File: src/rtl/maze_path_playback_if.sv
// -----------------------------------------------------------------------------
// maze_path_playback_if
//   Bundles the two buses owned by the playback sequencer:
//     - the solver position-stack read port (rd enable, address, read data)
//     - the coordinate output stream (x, y, last) with valid/ready handshake
//
//   Signals
//     stk_rd     playback -> stack   read enable, one cycle per entry
//     stk_raddr  playback -> stack   read address (entry index)
//     stk_rdata  stack -> playback   {x, y}, valid the cycle after stk_rd
//     out_x      playback -> sink    presented x coordinate
//     out_y      playback -> sink    presented y coordinate
//     out_valid  playback -> sink    coordinate valid
//     out_last   playback -> sink    final coordinate of the path
//     out_ready  sink -> playback    sink accepts the coordinate
//
//   Modports
//     master  the playback sequencer
//     slave   the stack memory plus the coordinate consumer
// -----------------------------------------------------------------------------
interface maze_path_playback_if #(
  parameter int COORD_W = 4,
  parameter int ADDR_W  = 8
);

  logic                   stk_rd;
  logic [ADDR_W-1:0]      stk_raddr;
  logic [2*COORD_W-1:0]   stk_rdata;

  logic [COORD_W-1:0]     out_x;
  logic [COORD_W-1:0]     out_y;
  logic                   out_valid;
  logic                   out_last;
  logic                   out_ready;

  modport master (
    output stk_rd,
    output stk_raddr,
    input  stk_rdata,
    output out_x,
    output out_y,
    output out_valid,
    output out_last,
    input  out_ready
  );

  modport slave (
    input  stk_rd,
    input  stk_raddr,
    output stk_rdata,
    input  out_x,
    input  out_y,
    input  out_valid,
    input  out_last,
    output out_ready
  );

endinterface

File: src/rtl/maze_path_playback.sv
// -----------------------------------------------------------------------------
// maze_path_playback
//   Replays the maze solver's position stack once the search has finished.
//   Entries are read from the bottom of the stack (first visited cell) up to
//   the top (goal cell) and presented one at a time as (x, y) coordinates on a
//   valid/ready stream. The stack read port is only driven while busy; in
//   IDLE stk_rd stays low so the solver datapath owns the memory.
//
//   Ports
//     clk            clock, rising edge
//     rst            synchronous, active-high reset
//     i_start        one-cycle playback request, honoured only in IDLE
//     i_abort        cancel playback, back to IDLE on the next edge
//     i_stack_count  number of valid stack entries, sampled on start
//     bus            stack read port + coordinate stream (master side)
//     o_busy         high in every state except IDLE
//     o_done         one-cycle pulse at the end of playback
//     o_empty_err    qualifies o_done when the sampled count was zero
//
//   state     | meaning
//   ----------+-------------------------------------------------------------
//   S_IDLE    | stack port released, waiting for i_start
//   S_CHECK   | decide between empty playback and first fetch
//   S_FETCH   | stk_rd=1, stk_raddr=idx for one cycle
//   S_WAIT    | stk_rdata valid, capture x/y/last into output registers
//   S_PRESENT | out_valid=1, hold coordinate until out_ready
//   S_FINISH  | o_done pulse (o_empty_err when count was zero)
// -----------------------------------------------------------------------------
module maze_path_playback #(
  parameter int COORD_W = 4,
  parameter int ADDR_W  = 8
) (
  input  logic                   clk,
  input  logic                   rst,
  input  logic                   i_start,
  input  logic                   i_abort,
  input  logic [ADDR_W:0]        i_stack_count,
  maze_path_playback_if.master   bus,
  output logic                   o_busy,
  output logic                   o_done,
  output logic                   o_empty_err
);

  // Full stack: 2^ADDR_W entries, needs the extra count bit.
  localparam logic [ADDR_W:0] C_FULL = {1'b1, {ADDR_W{1'b0}}};
  localparam logic [ADDR_W:0] C_ONE  = {{ADDR_W{1'b0}}, 1'b1};
  localparam logic [ADDR_W:0] C_ZERO = '0;

  typedef enum logic [2:0] {
    S_IDLE    = 3'd0,
    S_CHECK   = 3'd1,
    S_FETCH   = 3'd2,
    S_WAIT    = 3'd3,
    S_PRESENT = 3'd4,
    S_FINISH  = 3'd5
  } state_t;

  state_t               r_state;
  state_t               w_next;

  logic [ADDR_W:0]      r_cnt;
  logic [ADDR_W:0]      r_idx;
  logic                 r_empty;
  logic [COORD_W-1:0]   r_x;
  logic [COORD_W-1:0]   r_y;
  logic                 r_last;

  logic [ADDR_W:0]      w_cnt_clamped;
  logic                 w_accept;
  logic                 w_advance;
  logic                 w_is_last;
  logic                 w_cancel;

  // Counts above the stack depth cannot be real; clamp so idx never wraps.
  assign w_cnt_clamped = (i_stack_count > C_FULL) ? C_FULL : i_stack_count;

  // Full-width compare so a 2^ADDR_W count terminates at idx 2^ADDR_W-1.
  assign w_is_last = (r_idx == (r_cnt - C_ONE));

  // abort only matters outside IDLE; in IDLE a start is still accepted.
  assign w_cancel = i_abort && (r_state != S_IDLE);

  // ---------------------------------------------------------------------------
  // State register
  // ---------------------------------------------------------------------------
  always_ff @(posedge clk) begin
    if (rst) begin
      r_state <= S_IDLE;
    end else begin
      r_state <= w_next;
    end
  end

  // ---------------------------------------------------------------------------
  // Next-state logic
  // ---------------------------------------------------------------------------
  always_comb begin
    w_next    = r_state;
    w_accept  = 1'b0;
    w_advance = 1'b0;

    case (r_state)
      S_IDLE: begin
        if (i_start) begin
          w_accept = 1'b1;
          w_next   = S_CHECK;
        end
      end

      S_CHECK: begin
        if (r_cnt == C_ZERO) begin
          w_next = S_FINISH;
        end else begin
          w_next = S_FETCH;
        end
      end

      S_FETCH: begin
        w_next = S_WAIT;
      end

      S_WAIT: begin
        w_next = S_PRESENT;
      end

      S_PRESENT: begin
        if (bus.out_ready) begin
          if (r_last) begin
            w_next = S_FINISH;
          end else begin
            w_advance = 1'b1;
            w_next    = S_FETCH;
          end
        end
      end

      S_FINISH: begin
        w_next = S_IDLE;
      end

      default: begin
        w_next = S_IDLE;
      end
    endcase

    // Abort overrides everything, including a coinciding handshake: the
    // coordinate then counts as not delivered and idx must not move.
    if (w_cancel) begin
      w_next    = S_IDLE;
      w_advance = 1'b0;
    end
  end

  // ---------------------------------------------------------------------------
  // Datapath: latched count, entry index, captured coordinate
  // ---------------------------------------------------------------------------
  always_ff @(posedge clk) begin
    if (rst) begin
      r_cnt   <= '0;
      r_idx   <= '0;
      r_empty <= 1'b0;
      r_x     <= '0;
      r_y     <= '0;
      r_last  <= 1'b0;
    end else begin
      if (w_accept) begin
        r_cnt   <= w_cnt_clamped;
        r_idx   <= '0;
        r_empty <= 1'b0;
      end

      if (r_state == S_CHECK) begin
        r_empty <= (r_cnt == C_ZERO);
      end

      if (r_state == S_WAIT) begin
        r_x    <= bus.stk_rdata[2*COORD_W-1:COORD_W];
        r_y    <= bus.stk_rdata[COORD_W-1:0];
        r_last <= w_is_last;
      end

      if (w_advance) begin
        r_idx <= r_idx + C_ONE;
      end
    end
  end

  // ---------------------------------------------------------------------------
  // Outputs decoded from the registered state
  // ---------------------------------------------------------------------------
  assign bus.stk_rd    = (r_state == S_FETCH);
  assign bus.stk_raddr = r_idx[ADDR_W-1:0];

  assign bus.out_x     = r_x;
  assign bus.out_y     = r_y;
  assign bus.out_last  = r_last;
  assign bus.out_valid = (r_state == S_PRESENT);

  assign o_busy        = (r_state != S_IDLE);
  assign o_done        = (r_state == S_FINISH);
  assign o_empty_err   = (r_state == S_FINISH) && r_empty;

endmodule

File: src/flat_wrapper.sv
// flat-port wrapper written by rule: the top's interface ports become plain ports
module maze_path_playback_flat 
#(
  parameter int COORD_W = 4,
  parameter int ADDR_W  = 8
)
  (clk, rst, i_start, i_abort, i_stack_count, o_busy, o_done, o_empty_err, bus_stk_rd, bus_stk_raddr, bus_stk_rdata, bus_out_x, bus_out_y, bus_out_valid, bus_out_last, bus_out_ready);
  maze_path_playback_if #(.COORD_W(COORD_W), .ADDR_W(ADDR_W)) bus_i ();
  input  logic clk;
  input  logic rst;
  input  logic i_start;
  input  logic i_abort;
  input  logic [ADDR_W:0] i_stack_count;
  output logic o_busy;
  output logic o_done;
  output logic o_empty_err;
  output wire logic [$bits(bus_i.stk_rd)-1:0] bus_stk_rd;
  output wire logic [$bits(bus_i.stk_raddr)-1:0] bus_stk_raddr;
  input wire logic [$bits(bus_i.stk_rdata)-1:0] bus_stk_rdata;
  output wire logic [$bits(bus_i.out_x)-1:0] bus_out_x;
  output wire logic [$bits(bus_i.out_y)-1:0] bus_out_y;
  output wire logic [$bits(bus_i.out_valid)-1:0] bus_out_valid;
  output wire logic [$bits(bus_i.out_last)-1:0] bus_out_last;
  input wire logic [$bits(bus_i.out_ready)-1:0] bus_out_ready;
  assign bus_stk_rd = bus_i.stk_rd;
  assign bus_stk_raddr = bus_i.stk_raddr;
  assign bus_i.stk_rdata = bus_stk_rdata;
  assign bus_out_x = bus_i.out_x;
  assign bus_out_y = bus_i.out_y;
  assign bus_out_valid = bus_i.out_valid;
  assign bus_out_last = bus_i.out_last;
  assign bus_i.out_ready = bus_out_ready;
  maze_path_playback #(.COORD_W(COORD_W), .ADDR_W(ADDR_W)) u_core (.clk(clk), .rst(rst), .i_start(i_start), .i_abort(i_abort), .i_stack_count(i_stack_count), .bus(bus_i), .o_busy(o_busy), .o_done(o_done), .o_empty_err(o_empty_err));
endmodule
File: config.mk
export PLATFORM = ihp-sg13g2
export DESIGN_NAME = maze_path_playback_flat
export DESIGN_NICKNAME = d
export VERILOG_FILES = /design/src/rtl/maze_path_playback_if.sv /design/src/rtl/maze_path_playback.sv /design/src/flat_wrapper.sv
export SDC_FILE = /design/constraint.sdc
export NUM_CORES = 1
export LEC_CHECK = 0
export BUFFER_PORTS_ARGS = -buffer_cell sg13g2_buf_2
export CAP_MARGIN = 40
export CORE_MARGIN = 20
export CORE_UTILIZATION = 40
export CTS_CLUSTER_SIZE = 8
export DETAILED_ROUTE_END_ITERATION = 16
export PLACE_DENSITY = 0.68
export SLEW_MARGIN = 20
export SYNTH_ARGS = -nofsm -noshare
export SYNTH_HDL_FRONTEND = slang
export SYNTH_SLANG_ARGS = --single-unit
File: constraint.sdc
create_clock -name clk -period 1.3 [get_ports clk]
set_clock_uncertainty 0.1 [all_clocks]
set_input_delay 0.065 -clock clk [delete_from_list [all_inputs] [get_ports clk]]
set_output_delay 0.065 -clock clk [all_outputs]
set_load 0.01 [all_outputs]
==> impl_metrics.env <==
export IMPL_status="completed"
export IMPL_leakage_uw=0.244
export IMPL_tns_ns=0
export IMPL_n_tap_cell=0
export IMPL_dr_pass1_iters=4
export IMPL_synth_area_leader_cell="dfrbpq_1"
export IMPL_synthTopCellsByCount="nand2_1, dfrbpq_1, a21oi_1"
export IMPL_setup_violations=0
export IMPL_drv_cap=0
export IMPL_mappedNetlistArea_mm2=0.00331
export IMPL_dr_wl_metal4_um=56
export IMPL_synth_seq_area_share_pct=45.9
export IMPL_routed_wl_um=6710
export IMPL_cp_arrival_ns=1.23
export IMPL_tritoncts="done"
export IMPL_nFillCells=448
export IMPL_grt_max_degree=9
export IMPL_grt_pass1_vias=1714
export IMPL_synthToLayoutAreaGrowth_pct=30.6
export IMPL_clk_latency_ns=0.22
export IMPL_hp_class="input pin to flip-flop"
export IMPL_setup_slack_ns=0.0713
export IMPL_antenna_found_initial=0
export IMPL_cts_buffers=9
export IMPL_clock_sinks=31
export IMPL_grt_usage_pct=5.53
export IMPL_synth_cell_types=32
export IMPL_rsz0062_at_grt="false"
export IMPL_worstSetupStartpointType="flip-flop"
export IMPL_critPathMaxFanout=7
export IMPL_rows=23
export IMPL_clkTransAtPathRegs_ns=0.04
export IMPL_detail_route_antenna_nets=0
export IMPL_grt_overflow=0
export IMPL_syn_inst=217
export IMPL_grt_pass1_wl_um=10700
export IMPL_wl_metal3_um=3020
export IMPL_cts_max_path_buffers=2
export IMPL_yosys_warnings=1
export IMPL_core_area_mm2=0.00789
export IMPL_syn_avg_cell_area_um2=15.3
export IMPL_synth_top_area_share_pct=45.9
export IMPL_ioPinCount=44
export IMPL_nNetsFinal=341
export IMPL_fanout_violations=0
export IMPL_drive_gt1_share_pct=18.9
export IMPL_start_util_pct=42.0
export IMPL_hpwl_um=5020
export IMPL_wl_metal2_um=3630
export IMPL_fin_cells=318
export IMPL_placedCellCount=289
export IMPL_wl_per_cell_um=21.1
export IMPL_required_ns=1.30
export IMPL_finalHoldViolCount=0
export IMPL_synth_flop_cell="dfrbpq_1"
export IMPL_endpoint_kind="flip-flop"
export IMPL_cts_max_level=3
export IMPL_postLayoutCoreUtil_pct=54.8
export IMPL_worst_pin_slew_ns=0.245
export IMPL_power_density_mw_per_mm2=486
export IMPL_root_buffer="buf_4"
export IMPL_slew_headroom_pct=90.2
export IMPL_num_antenna_cells=0
export IMPL_vias=1720
export IMPL_dieHeight_um=131
export IMPL_port_buffers=43
export IMPL_routabilityCongestion=0.507
export IMPL_synth_most_common_cell="nand2_1"
export IMPL_fp_dieW_um=131
export IMPL_fin_crit_sh_pct=94.5
export IMPL_ys_ff_latch=31
export IMPL_max_vdd_ir_drop_mv=3.94
export IMPL_synth_area_top_cells="dfrbpq_1, a21oi_1, nand2_1"
export IMPL_dp_slack_ns=0.0621
export IMPL_maxSlewViolCount=0
export IMPL_via_per_inst=5.41
export IMPL_drtIter0Drc=81
export IMPL_drc=0
export IMPL_crit_type="flip-flop to flip-flop"
export IMPL_layout_min_cycle_time_ns=1.23
export IMPL_dieArea_mm2=0.0172
export IMPL_timing_fmax_mhz=814
==> per-stage QoR <==
step	hold WS [ns]	power [uW]	instance area (um2)
6_report	0.0408	2100	4320
5_1_grt	0.0421	2180	4320
4_1_cts	0.0339	2120	4320
3_5_place_dp	0.139	1600	3870
3_3_place_gp	0.136	1590	3870
2_1_floorplan	0.0708	1520	3530
==> worst paths after layout <==
kind | startpoint | to | slack (ns) | cells after the start
setup / recovery | u_core.r_state[0]$_SDFFE_PP0P_ | u_core.r_idx[8]$_SDFFE_PP0P_ | 0.07 | 5
hold / removal | bus_out_ready | u_core.r_state[0]$_SDFFE_PP0P_ | 0.04 | 4
setup reg to reg | u_core.r_state[0]$_SDFFE_PP0P_ | u_core.r_idx[8]$_SDFFE_PP0P_ | 0.07 | 5
hold reg to reg | u_core.bus.out_y[0]$_SDFFE_PP0P_ | u_core.bus.out_y[0]$_SDFFE_PP0P_ | 0.20 | 2
==> worst max-delay path, cell delays in order, from the launching register on <==
cell and delay, ns:
dfrbpq_1 0.23, nor2_2 0.15, and4_2 0.26, nand4_1 0.16, mux2_1 0.17, nor2_2 0.04
==> state kept, by name, summed over array words and instances, names as in the netlist <==
register	count
u_core.bus.out_last	1
u_core.bus.out_x	4
u_core.bus.out_y	4
u_core.r_cnt	9
u_core.r_empty	1
u_core.r_idx	9
u_core.r_state	3
==> where the power goes <==
group          total [uW]  internal [uW]  switching [uW]
sequential           1350           1330            19.3
combinational         275            134             141
clock                 482            255             227
==> what timing repair did <==
item	in CTS	in global routing
endpoints found under the setup margin	0	12
setup buffers	0	0
hold endpoints to repair	19	0
gates resized for setup	0	2
hold buffers	19	0
==> metal layers <==
metal	GRT usage, %	vias to the layer above	share of wire [%]
Metal1	-	942	-
Metal4	0	0	0.84
Metal5	0	-	0
Metal2	14.2	768	54
Metal3	8.62	10	45
==> layout by cell type (no fill, tap or decap), types with 2 or more instances in the layout <==
cell type      count
nand3b_1          12
dlygate4sd3_1     19
nand2b_1           2
nor2_2             2
buf_1             15
nand3_1            9
nand2_1           34
xor2_1             4
inv_1              8
tiehi             31
or3_1              2
nor2_1            11
dfrbpq_1          31
a221oi_1           4
buf_4              9
nor3_1             8
nor2b_1            3
a21oi_1           30
o21ai_1           10
xnor2_1            5
buf_2             45
mux2_1             3
and2_1             6
nand4_1            5
==> cell families after synthesis <==
| kind of cell | Yosys count | synth area share (%) |
|---|---|---|
| simple gates | 102 | 28.6 |
| compound gates | 46 | 13.4 |
| flops | 31 | 45.9 |
| buf+inv | 25 | 6.25 |
| xor+xnor | 9 | 3.95 |
| mux | 3 | 1.64 |
| other cells | 1 | 0.219 |
==> layout make-up <==
type | instances | area [um2] | area share (%)
Timing Repair Buffer | 79 | 827 | 19.1
Clock buffer | 9 | 131 | 3.02
Sequential cell | 31 | 1520 | 35.1
Clock inverter | 1 | 5.44 | 0.126
Tie cell | 31 | 225 | 5.20
Multi-Input combinational cell | 160 | 1580 | 36.5
Inverter | 7 | 38.1 | 0.881
(Power assumes the default switching activity.)
